<file path="src/rtl/beta_operand_fetch.sv">
// rtl/beta_operand_fetch.sv - Beta register-read stage: decode, register file read, forwarding, load-use stall
//
// Sits between fetch and execute. Decodes the source fields of the incoming
// instruction, drives the register file read addresses, selects operand
// values and holds them in a valid/ready pipeline register feeding execute.
//
// Build option: BYPASS_EN
//   defined   - operands are forwarded from EX (non-load), MEM and WB; only a
//               load in EX feeding a used source causes a stall.
//   undefined - operands come only from the register file; any used source
//               with a pending EX/MEM/WB write stalls until the write retires.
//
// Ports:
//   clk, rst                 clock, synchronous active-high reset
//   flush                    kill the in-flight instruction
//   in_valid/in_ready        fetch handshake; in_pc, in_instr payload
//   rf_ra1/rf_ra2            register file read addresses (combinational)
//   rf_rd1/rf_rd2            register file read data (combinational return)
//   ex_*/mem_*/wb_*          pending register writes in later stages
//   out_valid/out_ready      execute handshake
//   out_pc, out_instr        registered instruction
//   out_a, out_b, out_lit    operand A (Ra), operand B (Rb or Rc for ST),
//                            sign-extended 16-bit literal
module beta_operand_fetch #(
  parameter int         XLEN   = 32,
  parameter logic [5:0] ST_OPC = 6'h19
) (
  input  logic            clk,
  input  logic            rst,
  input  logic            flush,
  input  logic            in_valid,
  output logic            in_ready,
  input  logic [31:0]     in_pc,
  input  logic [31:0]     in_instr,
  output logic [4:0]      rf_ra1,
  output logic [4:0]      rf_ra2,
  input  logic [XLEN-1:0] rf_rd1,
  input  logic [XLEN-1:0] rf_rd2,
  input  logic            ex_valid,
  input  logic            ex_wen,
  input  logic            ex_is_load,
  input  logic [4:0]      ex_wa,
  input  logic [XLEN-1:0] ex_wd,
  input  logic            mem_valid,
  input  logic            mem_wen,
  input  logic [4:0]      mem_wa,
  input  logic [XLEN-1:0] mem_wd,
  input  logic            wb_valid,
  input  logic            wb_wen,
  input  logic [4:0]      wb_wa,
  input  logic [XLEN-1:0] wb_wd,
  output logic            out_valid,
  input  logic            out_ready,
  output logic [31:0]     out_pc,
  output logic [31:0]     out_instr,
  output logic [XLEN-1:0] out_a,
  output logic [XLEN-1:0] out_b,
  output logic [XLEN-1:0] out_lit
);

  logic [5:0]      opc;
  logic [4:0]      rc;
  logic [4:0]      ra;
  logic [4:0]      rb;
  logic [4:0]      src_b;
  logic            is_st;
  logic            a_live;
  logic            b_live;
  logic            stall;
  logic            advance;
  logic [XLEN-1:0] op_a;
  logic [XLEN-1:0] op_b;
  logic [XLEN-1:0] lit;

  assign opc   = in_instr[31:26];
  assign rc    = in_instr[25:21];
  assign ra    = in_instr[20:16];
  assign rb    = in_instr[15:11];
  assign is_st = (opc == ST_OPC);

  // Stores read their data register through the rc field.
  assign src_b  = is_st ? rc : rb;
  assign rf_ra1 = ra;
  assign rf_ra2 = src_b;

  // R31 reads as zero, so it never needs a hazard check or a forward.
  assign a_live = (ra != 5'd31);
  assign b_live = ((opc[5:4] == 2'b10) || is_st) && (src_b != 5'd31);

  assign lit = {{(XLEN-16){in_instr[15]}}, in_instr[15:0]};

  function automatic logic hit(input logic v, input logic w, input logic [4:0] wa,
                               input logic [4:0] src);
    return v && w && (wa == src);
  endfunction

`ifdef BYPASS_EN
  logic ex_fwd;

  // A load in EX has no data yet; it is excluded from forwarding and stalls.
  assign ex_fwd = ex_valid && ex_wen && !ex_is_load;

  function automatic logic [XLEN-1:0] pick(input logic [4:0] src, input logic [XLEN-1:0] rf);
    if (src == 5'd31)                          return '0;
    else if (hit(ex_fwd, 1'b1, ex_wa, src))    return ex_wd;
    else if (hit(mem_valid, mem_wen, mem_wa, src)) return mem_wd;
    else if (hit(wb_valid, wb_wen, wb_wa, src))    return wb_wd;
    else                                       return rf;
  endfunction

  assign op_a  = pick(ra, rf_rd1);
  assign op_b  = pick(src_b, rf_rd2);
  assign stall = in_valid &&
                 ((a_live && hit(ex_valid, ex_wen && ex_is_load, ex_wa, ra)) ||
                  (b_live && hit(ex_valid, ex_wen && ex_is_load, ex_wa, src_b)));
`else
  logic unused_fwd_data;

  // Without bypass paths the write data and load flag are not needed.
  assign unused_fwd_data = ^{ex_wd, mem_wd, wb_wd, ex_is_load};

  function automatic logic pending(input logic [4:0] src);
    return hit(ex_valid, ex_wen, ex_wa, src) ||
           hit(mem_valid, mem_wen, mem_wa, src) ||
           hit(wb_valid, wb_wen, wb_wa, src);
  endfunction

  assign op_a  = (ra == 5'd31) ? '0 : rf_rd1;
  assign op_b  = (src_b == 5'd31) ? '0 : rf_rd2;
  assign stall = in_valid && ((a_live && pending(ra)) || (b_live && pending(src_b)));
`endif

  assign advance  = !out_valid || out_ready;
  assign in_ready = flush || (!stall && advance);

  always_ff @(posedge clk) begin
    if (rst) begin
      out_valid <= 1'b0;
      out_pc    <= '0;
      out_instr <= '0;
      out_a     <= '0;
      out_b     <= '0;
      out_lit   <= '0;
    end else if (flush) begin
      out_valid <= 1'b0;
    end else if (advance) begin
      // A stalled instruction leaves a bubble and stays on the input.
      out_valid <= in_valid && !stall;
      if (in_valid && !stall) begin
        out_pc    <= in_pc;
        out_instr <= in_instr;
        out_a     <= op_a;
        out_b     <= op_b;
        out_lit   <= lit;
      end
    end
  end

endmodule
</file>
<file path="config.mk">
export PLATFORM = ihp-sg13g2
export DESIGN_NAME = beta_operand_fetch
export DESIGN_NICKNAME = d
export VERILOG_FILES = /design/src/rtl/beta_operand_fetch.sv
export SDC_FILE = /design/constraint.sdc
export NUM_CORES = 1
export LEC_CHECK = 0
export BUFFER_PORTS_ARGS = -buffer_cell sg13g2_buf_2
export CAP_MARGIN = 25
export CORE_AREA = 30 30 221 224
export CTS_BUF_LIST = sg13g2_buf_8
export DETAILED_ROUTE_END_ITERATION = 8
export DIE_AREA = 0 0 251 254
export GPL_TIMING_DRIVEN = 1
export PLACE_DENSITY = 0.76
export SYNTH_ARGS = -nofsm -noshare
export SYNTH_HDL_FRONTEND = slang
export SYNTH_SLANG_ARGS = --single-unit
</file>
<file path="constraint.sdc">
create_clock -name clk -period 3.2 [get_ports clk]
set_clock_uncertainty 0.15 [all_clocks]
set_input_delay 0.16 -clock clk [delete_from_list [all_inputs] [get_ports clk]]
set_output_delay 0.16 -clock clk [all_outputs]
set_load 0.01 [all_outputs]
</file>
; ---- Yosys cells after proc, flatten, opt, wreduce, memory -nomap -nowiden
; Cells that the tools add are included.
[word_totals]
regBits = 145
inputBits = 251
out_inout_bits = 172
word_cells = 49
[op_classes]
eq_ne = 12
muxes = 3
n_bitwise = 1
n_reduce_logical = 27
[op_table]
columns = op, n
row1 = $mux 32, 2
row2 = $eq 5x5->1, 6
row3 = $logic_and 1x1->1, 15
row4 = $eq 5x5->1 const B, 2
row5 = $ne 5x5->1 const B, 2
row6 = $logic_or 1x1->1, 8
row7 = $eq 6x5->1 const B, 1
row8 = $mux 5, 1
row9 = $reduce_and 3->1, 1
row10 = $eq 2x2->1 const B, 1
row11 = $logic_not 1->1, 2
row12 = $reduce_or 2->1, 1
row13 = $not 1->1, 1

; ---- Logic depth before layout (Yosys ltp)
; Gate-level depths: netlist of the first run.
[logic_depth]
ltp_word = 12
ltp_mapped = 12
mapped_depth_nobuf = 7

; ---- Least setup slack after synthesis of the first run
; Ideal clock, no wire load.
[synth_timing]
path_type = in2reg
startpoint = input port in_instr[26]
endpoint = register out_a[10]
setup_ns = 0.119
t_arrival_ns = 1.428
path_slack_ns = 1.504
stages = 11
path_buffers = 4
path_cell_list = nor2b_2 -> and4_1 -> buf_8 -> mux2_1 -> nor4_2 -> a22oi_1 -> a21o_2 -> buf_8 -> buf_16 -> buf_16 -> mux2_1
[synth_between]
elab_chain_cells = 12
elab_cells_between_ends = 19
[synth_lines]
columns = element, line
row1 = from (decl), 34  ; input logic [31:0] in_instr,
row2 = $eq 6x5->1 *, 79  ; assign is_st = (opc == ST_OPC);
row3 = $mux 5, 82  ; assign src_b = is_st ? rc : rb;
row4 = $eq 5x5->1, 94  ; return v && w && (wa == src);
row5 = $logic_and 1x1->1, 94
row6 = $logic_or 1x1->1, 123  ; return hit(ex_valid, ex_wen, ex_wa, src) ||
row7 = $logic_or 1x1->1, 124  ; hit(mem_valid, mem_wen, mem_wa, src) ||
row8 = $logic_and 1x1->1 *, 130  ; assign stall = in_valid && ((a_live && pending(ra)) || (b_live && pending(src_b)));
row9 = $logic_or 1x1->1 *, 130
row10 = $logic_and 1x1->1 *, 130
row11 = $logic_not 1->1 *, 149  ; if (in_valid && !stall) begin
row12 = $logic_and 1x1->1 *, 149
row13 = $reduce_and 3->1 (no line) *, -
row14 = to (signal assigned), 152  ; out_a <= op_a;
row15 = to (decl), 56  ; output logic [XLEN-1:0] out_a,
; Every way passes the cells marked *; elsewhere a longest branch is shown, timed or not.
; A chain may end at the register's enable or synchronous reset.

; ---- Final worst setup path of the first run
[layout_timing]
startpoint = input port in_instr[26]
endpoint = register out_instr[26]
[layout_between]
elab_chain_cells = 12
elab_cells_between_ends = 19
[layout_lines]
columns = element, line
row1 = $eq 6x5->1, 79
row2 = $mux 5, 82
row3 = $eq 5x5->1, 94
row4 = $logic_and 1x1->1, 94
row5 = $logic_or 1x1->1, 123
row6 = $logic_or 1x1->1, 124
row7 = $logic_and 1x1->1, 130
row8 = $logic_or 1x1->1, 130
row9 = $logic_and 1x1->1, 130
row10 = $logic_not 1->1, 149
row11 = $logic_and 1x1->1, 149
row12 = $reduce_and 3->1 (no line), -
row13 = to (signal assigned), 151  ; out_instr <= in_instr;
row14 = to (decl), 55  ; output logic [31:0] out_instr,
; Parallel ways exist; a longest one is shown, timed or not.

==> results of run 1 <==
-- cells in the mapped netlist, types with 3 or more instances --
master,count
xnor2_1,12
xor2_1,13
nand2_1,10
o21ai_1,4
a221oi_1,4
buf_1,82
nand2b_1,7
buf_8,7
inv_1,73
mux2_1,136
nor2b_1,195
buf_16,14
a21oi_1,13
nand4_1,11
nor2_1,10
and3_1,4
nor3_1,66
or2_1,3
nand3_1,7
a22oi_1,5
buf_2,3
dfrbpq_1,129
buf_4,3
-- report_power, final --
group	internal, mW	total [mW]	switching (mW)
clock network	1.12	1.67	0.548
registers	2.34	2.38	0.0412
logic	0.419	0.729	0.310
total	3.87	4.78	0.899
-- final cells by class --
type | count | share of cell area (%)
clock buffers | 49 | 5.68
repair buffers | 517 | 26.5
flip-flops and latches | 129 | 31.1
multi-input cells | 514 | 30.2
clock inverters | 1 | 0.0268
inverters | 73 | 1.95
tie cells | 129 | 4.60
-- worst register-to-register path, stage delays in order, from the launching register on --
cell and delay, ns:
dfrbpq_1 0.17, nor2b_1 0.10, nor2_1 0.07, nand4_1 0.16
a21oi_1 0.10, a21o_2 0.21, buf_1 0.22, buf_1 0.27
mux2_1 0.22
-- registers in the layout, summed over array words and instances (netlist names) --
signal	cells
out_a	32
out_lit	15
out_b	32
out_pc	32
out_instr	17
out_valid	1
-- kinds of logic (layout without fill, tap and decap cells) --
group,Yosys count,count (layout),synth area share [%]
XOR/XNOR,25,25,2.53
AO/OA/AOI/OAI,29,29,2.14
other,1,129,0.0507
multiplexers,137,137,17.4
AND/OR/NAND/NOR,323,323,20.8
buffers and inverters,182,640,13.0
flip-flops,129,129,44.1
-- cell usage in the layout (no fill, tap or decap), drive strengths merged, types with 7 or more instances in the layout --
cell type and count:
a21oi 13, dfrbpq 129, buf 451, nor3 66, nand2b 7, nand4 11, tiehi 129, dlygate4sd3 115
xor2 13, nand3 7, inv 74, xnor2 12, nor2b 196, mux2 137, nand2 10, nor2 11
-- how the worst max path moves through the flow --
stage | to | slack, ns | startpoint | depth (start not counted)
floorplan | out_a[10] | 1.50 | in_instr[26] | 11
global placement | out_instr[28] | 0.63 | in_instr[26] | 12
detailed placement | out_instr[26] | 0.60 | in_instr[26] | 12
CTS | out_instr[26] | 0.55 | in_instr[26] | 13
global route | out_instr[26] | 0.34 | in_instr[27] | 13
finish | out_instr[26] | 0.51 | in_instr[26] | 13
-- layer usage --
| layer | routed length, um | global-route usage (%) | up-vias |
|---|---|---|---|
| Metal1 | - | - | 3788 |
| Metal2 | 22800 | 21.3 | 3278 |
| Metal3 | 17700 | 12.7 | 132 |
| Metal4 | 827 | 0.0336 | 0 |
| Metal5 | 0 | 0 | - |
==> impl_metrics.toml, run 1 <==
[synthesis]
ys.flop_type = "dfrbpq_1"
yosys_warnings = 1
synth_top_area_share_pct = 44.1
avgSynthCellArea_um2 = 17.3
synth_top_area_cell = "dfrbpq_1"
netlist_area_um2 = 14300
synth-seq-cells = 129
syn_inst = 826
ys_seq_area_share_pct = 44.1
synth_area_leaders = "dfrbpq_1 (44%), mux2_1 (17%), nor2b_1 (12%)"
yosysUniqueCellTypes = 34

[worst_setup_path]
crit_family = "buffers and inverters"
reg2regPathDepth = 8
crit_type = "in2reg"
cp.arrival_ns = 2.71
slowest_stage = "dlygate4sd3_1"
rrSetupSlack_ns = 1.42
worstReg2RegStart = "out_valid"
crit_path_start_kind = "primary input"
r2r_end = "out_instr[26]"
cp_max_fo = 8
worst-path-buf-inv = 6
end_kind = "register"
cpMostUsedCell = "buf_1"
crit_chain = "dlygate4sd3_1 -> buf_2 -> nor2b_2 -> nand4_1 -> buf_1 -> buf_1 -> nand3_1 -> nand4_1 -> a22oi_1 -> a21o_2 -> buf_1 -> buf_1 -> mux2_1"
critPathMaxStageDelay_ns = 0.36
cp.required_ns = 3.23

[global_routing]
grt_pass1_vias = 7412
grt_pass1_wl_um = 58600
grtUsageTotal_pct = 8.32
antenna_found_initial = 0
overflow = 0
grt_max_degree = 17

[route]
drtAntennaViolNets = 0
first_iter_violations = 467
wl_per_cell_um = 29.3
dr.pass1.iters = 5
num_vias = 7198
vias_per_cell = 5.10
drc = 0
wirelength_um = 41300

[flow_run]
maxCapViolCount = 0

[pwr]
power.density_nw_per_um2 = 235
finalPower_mw = 4.78
p_leak_nw = 1200
vdd_drop_max_mv = 4.26

[cells_and_area]
stdcell_area_um2 = 20300
final_cell_count_no_fill = 1412
num_antenna_cells = 0
drive_above_1_share_pct = 27.0
syn2layout_area_growth_pct = 41.9
nNetsFinal = 1664
multi_input_area_um2 = 6140
ff_latch_area_um2 = 6320
fillerInstances = 1913
fin_util_pct = 55.4

[timing]
fin_tns_setup_ns = 0
tightest_slew_ns = 0.332
clock.fmax_ghz = 0.372
period_needed_ns = 2.69
fin_hold_ws_ns = 0.0340
final_max_slew_viol_count = 0
worst_slack_ns = 0.511
setup_viol = 0
rsz0062_at_grt = "no"
drv_fanout = 1
finalHoldViolCount = 0
period_share_pct = 84.0
slew_headroom_pct = 86.7

[clock_tree]
ctsHoldBuffers = 115
cts_setup_buffers = 0
cts_tree = "done"
clock_latency_ns = 0.29
clk_pin_slew_ns = 0.03
cts-htree-levels = 5
root_buffer = "buf_8"
clkSinkCount = 129
clockBufferDepth = 3
numCtsBuffers = 49
post_cts_resized = 0

[floorplanning]
fp.coreArea_um2 = 36700
ios = 423
tapCellCount = 0
die_w_um = 251
die_area_um2 = 63800
die_h_um = 254
start_util_pct = 39.0
rows = 51

[placement]
dp_cells = 1247
gp_congestion = 0.592
dp_worst_setup_slack_ns = 0.602
portBuffers = 325
dp_hpwl_um = 30900
dpl_cell_area_um2 = 17300

[worst_hold_path]
hold_path_startpoint = "in_instr[16]"
worst_hold_path_type = "in2reg"
hold_depth = 3
hold_end = "out_instr[16]"

[run_status]
violations = "fanout limit"
status = "finished, violations left"
Note: power is estimated with default switching activity, not from simulation.
==> inputs of run 2 (changes only) <==
- ABC_AREA: not set -> 1
- CORE_AREA: 30 30 221 224 -> 30 30 226 229
- DIE_AREA: 0 0 251 254 -> 0 0 256 259
- PLACE_DENSITY: 0.76 -> 0.78
- clock period: 3.2 -> 2.43 ns (I/O delays scaled with it)
==> impl_metrics.toml, run 2 <==
[route]
vias_per_cell = 4.98
first_iter_violations = 467
drtAntennaViolNets = 0
wirelength_um = 43000
dr.pass1.iters = 4
wl_per_cell_um = 28.1
num_vias = 7616
drc = 0

[timing]
final_max_slew_viol_count = 0
slew_headroom_pct = 89.0
period_share_pct = 95.7
clock.fmax_ghz = 0.430
period_needed_ns = 2.33
fin_tns_setup_ns = 0
drv_fanout = 1
finalHoldViolCount = 0
tightest_slew_ns = 0.276
setup_viol = 0
fin_hold_ws_ns = 0.0218

[cells_and_area]
fillerInstances = 2020
syn2layout_area_growth_pct = 43.3
drive_above_1_share_pct = 54.8
largestRegisters = "out_a x32, out_b x32, out_pc x32"
layout_common_cells = "buf_2 (342), nand2_2 (131), dlygate4sd3_1 (130)"
nNetsFinal = 1782
num_antenna_cells = 0
final_common_cell = "buf_2"

[worst_setup_path]
critPathMaxStageDelay_ns = 0.35
cp_max_fo = 8
crit_chain = "dlygate4sd3_1 -> buf_2 -> nand2_1 -> nor2_2 -> buf_2 -> nand3_1 -> nand2_2 -> xnor2_1 -> nor2_1 -> nand3_1 -> nand3_1 -> nand2_1 -> nand4_1 -> buf_4 -> buf_1 -> buf_1 -> nor2_1 -> nor2_2"
cp.required_ns = 2.46
rrSetupSlack_ns = 1.02
worstReg2RegStart = "out_valid"
end_kind = "register"
worst-path-buf-inv = 6
crit_type = "in2reg"
crit_family = "simple AND/OR/NAND/NOR gates"
cpMostUsedCell = "nand3_1"
crit_path_start_kind = "primary input"
slowest_stage = "dlygate4sd3_1"
cp.arrival_ns = 2.35
r2r_end = "out_pc[28]"
reg2regPathDepth = 7

[clock_tree]
numCtsBuffers = 49
clock_latency_ns = 0.29
clkSinkCount = 129
clockBufferDepth = 3
clk_pin_slew_ns = 0.03
cts-htree-levels = 5
root_buffer = "buf_8"
cts_tree = "done"

[floorplanning]
die_h_um = 259
die_w_um = 256
rows = 52
ios = 423
tapCellCount = 0
start_util_pct = 39.2
die_area_um2 = 66300
fp.coreArea_um2 = 38400

[synthesis]
yosysUniqueCellTypes = 30
synth_area_leaders = "dfrbpq_1 (42%), nand2b_2 (12%), nand2_2 (9.5%)"
ys_seq_area_share_pct = 41.9
synth_top_area_cell = "dfrbpq_1"
yosys_warnings = 1
ys.flop_type = "dfrbpq_1"
synth_top_cells_by_count = "nand2_2 (131), dfrbpq_1 (129), nand2b_2 (126)"
avgSynthCellArea_um2 = 16.9
netlist_area_um2 = 15100
yosysMostFrequentCell = "nand2_2"
synth_top_area_share_pct = 41.9
synth-seq-cells = 129
syn_inst = 892

[global_routing]
overflow = 0
grt_max_degree = 17
grt_pass1_wl_um = 61700
grtUsageTotal_pct = 8.40
antenna_found_initial = 0
grt_pass1_vias = 7916

[run_status]
status = "finished, violations left"
violations = "fanout limit"

[pwr]
p_leak_nw = 1260
power.density_nw_per_um2 = 293
vdd_drop_max_mv = 4.92
finalPower_mw = 6.32

[placement]
gp_congestion = 0.611
dp_hpwl_um = 32300
portBuffers = 325

[worst_hold_path]
hold_path_startpoint = "rst"
hold_depth = 4
hold_end = "out_pc[26]"
worst_hold_path_type = "in2reg"

[flow_run]
maxCapViolCount = 0
==> run 2: cell types whose count changed after synthesis, sizes merged, moves of 57 or more <==
cell | previous run | this run
a21oi | 13 | 70
mux2 | 137 | 0
nand2 | 10 | 171
nand2b | 7 | 135
nor2 | 11 | 205
nor2b | 196 | 8
nor3 | 66 | 1
==> run 2: worst max path at each step <==
stage	from	endpoint	slack [ns]	depth (start not counted)
2_1_floorplan	in_instr[28]	out_b[0]	0.69	19
3_3_place_gp	in_instr[26]	out_instr[18]	0.21	18
3_5_place_dp	in_instr[30]	out_instr[31]	0.18	20
4_1_cts	in_instr[28]	out_instr[31]	0.13	22
5_1_grt	in_instr[27]	out_instr[18]	-0.001	21
6_report	in_instr[30]	out_pc[28]	0.10	18
==> run 2: area by class of cell <==
class	count	area, um2	area share [%]
multi-input combinational	638	7120	33.0
inverter	33	185	0.857
clock buffer	49	1160	5.35
clock inverter	1	5.44	0.0252
timing repair buffer	551	5880	27.2
tie	129	936	4.34
sequential	129	6320	29.3
==> run 2: metrics by stage <==
stage | cell area (um2) | setup WS, ns | utilization, % | instances
floorplan | 16000 | 0.689 | - | 1020
global placement | 18200 | 0.213 | 47.5 | 1343
detailed placement | 18200 | 0.180 | 47.5 | 1343
CTS | 21500 | 0.134 | 56.1 | 1523
global route | 21600 | -0.00122 | 56.2 | 1530
finish | 21600 | 0.103 | 56.2 | 1530
==> run 2: cells by family after synthesis <==
group	after synthesis	share of synthesized area, %
AOI/OAI and AO/OA	76	6.73
xor gates and xnor gates	11	1.06
buffers and inverters	124	10.8
DFF	129	41.9
other	1	0.0482
and+or+nand+nor	551	39.4
==> run 2: worst register-to-register path: cells and delay by family, from the launching register on <==
kind / cells / stage delay [ns]
buffers and inverters: 3 / 0.46
AND/OR/NAND/NOR: 3 / 0.39
AO/OA/AOI/OAI: 1 / 0.12
flip-flops: 1 / 0.18
==> run 2: repair_timing <==
| item | CTS | global route |
|---|---|---|
| resized for setup | 0 | 5 |
| hold endpoints to repair | 129 | 0 |
| setup endpoints to repair | 0 | 66 |
| setup buffers | 0 | 7 |
| hold buffers | 130 | 0 |
==> run 2: routing by layer <==
metal | wire length [um] | track usage (%)
Metal2 | 24100 | 22.3
Metal5 | 3 | 0
Metal4 | 1620 | 0.257
Metal3 | 17300 | 12.2
==> run 2: report_power, final <==
part,switching [mW],internal [mW]
sequential,0.0487,3.06
clock,0.743,1.47
combinational,0.492,0.505
total,1.28,5.04
==> inputs of run 3 (changes only) <==
--- a/config.mk
+++ b/config.mk
@@ -14,3 +14,3 @@
 export DIE_AREA = 0 0 256 259
-export GPL_TIMING_DRIVEN = 1
+export GPL_TIMING_DRIVEN = 0
 export PLACE_DENSITY = 0.78
--- a/constraint.sdc
+++ b/constraint.sdc
@@ -4,2 +4,2 @@
 set_output_delay 0.1215 -clock clk [all_outputs]
-set_load 0.01 [all_outputs]
+set_load 0.02 [all_outputs]
==> impl_metrics.toml, run 3 (synthesis results as in run 2) <==
[floorplanning]
fp.coreArea_um2 = 38400
die_w_um = 256
start_util_pct = 39.2
die_h_um = 259
tapCellCount = 0
ios = 423
rows = 52
die_area_um2 = 66300

[worst_hold_path]
worst_hold_path_type = "reg2reg"

[route]
drc = 0
wl_per_cell_um = 29.3
dr.pass1.iters = 4
first_iter_violations = 497
drtAntennaViolNets = 0
num_vias = 7917
wirelength_um = 46300
vias_per_cell = 5.01

[timing]
fin_hold_ws_ns = 0.197
tightest_slew_ns = 0.280
period_needed_ns = 2.30
slew_headroom_pct = 88.8
rsz0062_at_grt = "no"
final_max_slew_viol_count = 0
period_share_pct = 94.5
finalHoldViolCount = 0
setup_viol = 0
clock.fmax_ghz = 0.436
drv_fanout = 1

[global_routing]
metal4_usage_pct = 0.125
grtUsagemetal2_pct = 24.1
grt_max_degree = 17
grt_busiest_layer = "Metal2"
overflow = 0
grt_pass1_vias = 8288
grt_pass1_wl_um = 66200
grtUsageTotal_pct = 9.06
globalRoutemetal3Util_pct = 13.2
antenna_found_initial = 0

[clock_tree]
cts_tree = "done"
numCtsBuffers = 49
clk_pin_slew_ns = 0.02
root_buffer = "buf_8"
cts-htree-levels = 5
clock_latency_ns = 0.29
clkSinkCount = 129
clockBufferDepth = 3

[worst_setup_path]
cp.arrival_ns = 2.32
cp_max_fo = 8
crit_type = "in2reg"
rrSetupSlack_ns = 0.80
cp.required_ns = 2.46
crit_path_start_kind = "primary input"
end_kind = "register"

[placement]
dp_hpwl_um = 35100
portBuffers = 321
gp_congestion = 0.609

[cells_and_area]
syn2layout_area_growth_pct = 50.6
nNetsFinal = 1832
fillerInstances = 1991
fin_util_pct = 59.1
multi_input_area_um2 = 7120
largestRegisters = "out_a x32, out_b x32, out_pc x32"
ff_latch_area_um2 = 6320
layout_common_cells = "buf_2 (347), dlygate4sd3_1 (133), nand2_2 (131)"
num_antenna_cells = 0
final_common_cell = "buf_2"
drive_above_1_share_pct = 54.9

[pwr]
pwr-share-seq_pct = 47.7
p_leak_nw = 1210
finalPower_mw = 6.52
power_frac_clock_pct = 34.1
vdd_drop_max_mv = 6.70
internal_power_mw = 5.13
power.density_nw_per_um2 = 287
power_switching_mw = 1.39
pwr-share-comb_pct = 18.2
swShare_pct = 21.3

[run_status]
violations = "fanout limit"
status = "finished, violations left"

[flow_run]
maxCapViolCount = 0
## run 3: what timing repair did
action,in CTS,in global routing
pin swaps,0,0
hold buffers,133,0
endpoints found under the setup margin,106,101
endpoints found under the hold margin,129,0
setup buffers,0,2
resized for setup,9,8
## run 3: final timing paths
| path | depth (start not counted) | endpoint | startpoint |
|---|---|---|---|
| worst max register to register | 9 | out_instr[31] | out_valid |
| worst max-delay path | 21 | out_instr[31] | in_instr[30] |
| worst min-delay path | 3 | out_b[31] | out_b[31] |
| worst min register to register | 3 | out_b[31] | out_b[31] |
## run 3: power by group through the flow
stage,Sequential (mW),Clock [mW],Combinational (mW)
6_report,3.11,2.22,1.19
2_1_floorplan,3.20,0,0.564
4_1_cts,3.11,2.24,1.17
3_5_place_dp,3.13,0,1.04
5_1_grt,3.12,2.35,1.27
3_3_place_gp,3.12,0,0.989
## run 3: layout make-up
type / count / share of cell area [%]
Sequential cell: 129 / 27.8
Clock inverter: 1 / 0.0240
Clock buffer: 49 / 5.09
Buffer: 91 / 6.35
Inverter: 33 / 0.815
Multi-Input combinational cell: 638 / 31.4
Timing Repair Buffer: 510 / 24.4
Tie cell: 129 / 4.13
## run 3: worst max-delay path: stages
cell and delay [ns]:
buf_2 0.08, nand2_1 0.08, nor2_2 0.10, buf_2 0.14, nand2_2 0.07, buf_2 0.14
nand2_2 0.06, nand2_2 0.12, buf_1 0.11, nor3_2 0.09, and2_2 0.13, a21oi_2 0.04
nand2_1 0.05, nand4_1 0.09, buf_4 0.13, buf_16 0.09, buf_8 0.11, buf_8 0.09
nor2_1 0.07, nor2_2 0.04, dlygate4sd3_1 0.37
## run 3: per-layer routing
layer | share of wire, % | wire length, um
Metal2 | 56 | 25900
Metal3 | 40 | 18700
Metal4 | 3.7 | 1700
Metal5 | 0 | 0
## run 3: through the flow
stage / setup slack [ns] / std cells / cell area (um2) / setup TNS [ns]
floorplan: 0.655 / 1020 / 16000 / 0
global placement: 0.305 / 1341 / 18900 / 0
global route: 0.00477 / 1580 / 22700 / 0
finish: 0.135 / 1580 / 22700 / 0
detailed placement: -0.827 / 1395 / 19300 / -75.10
CTS: 0.0205 / 1578 / 22700 / 0
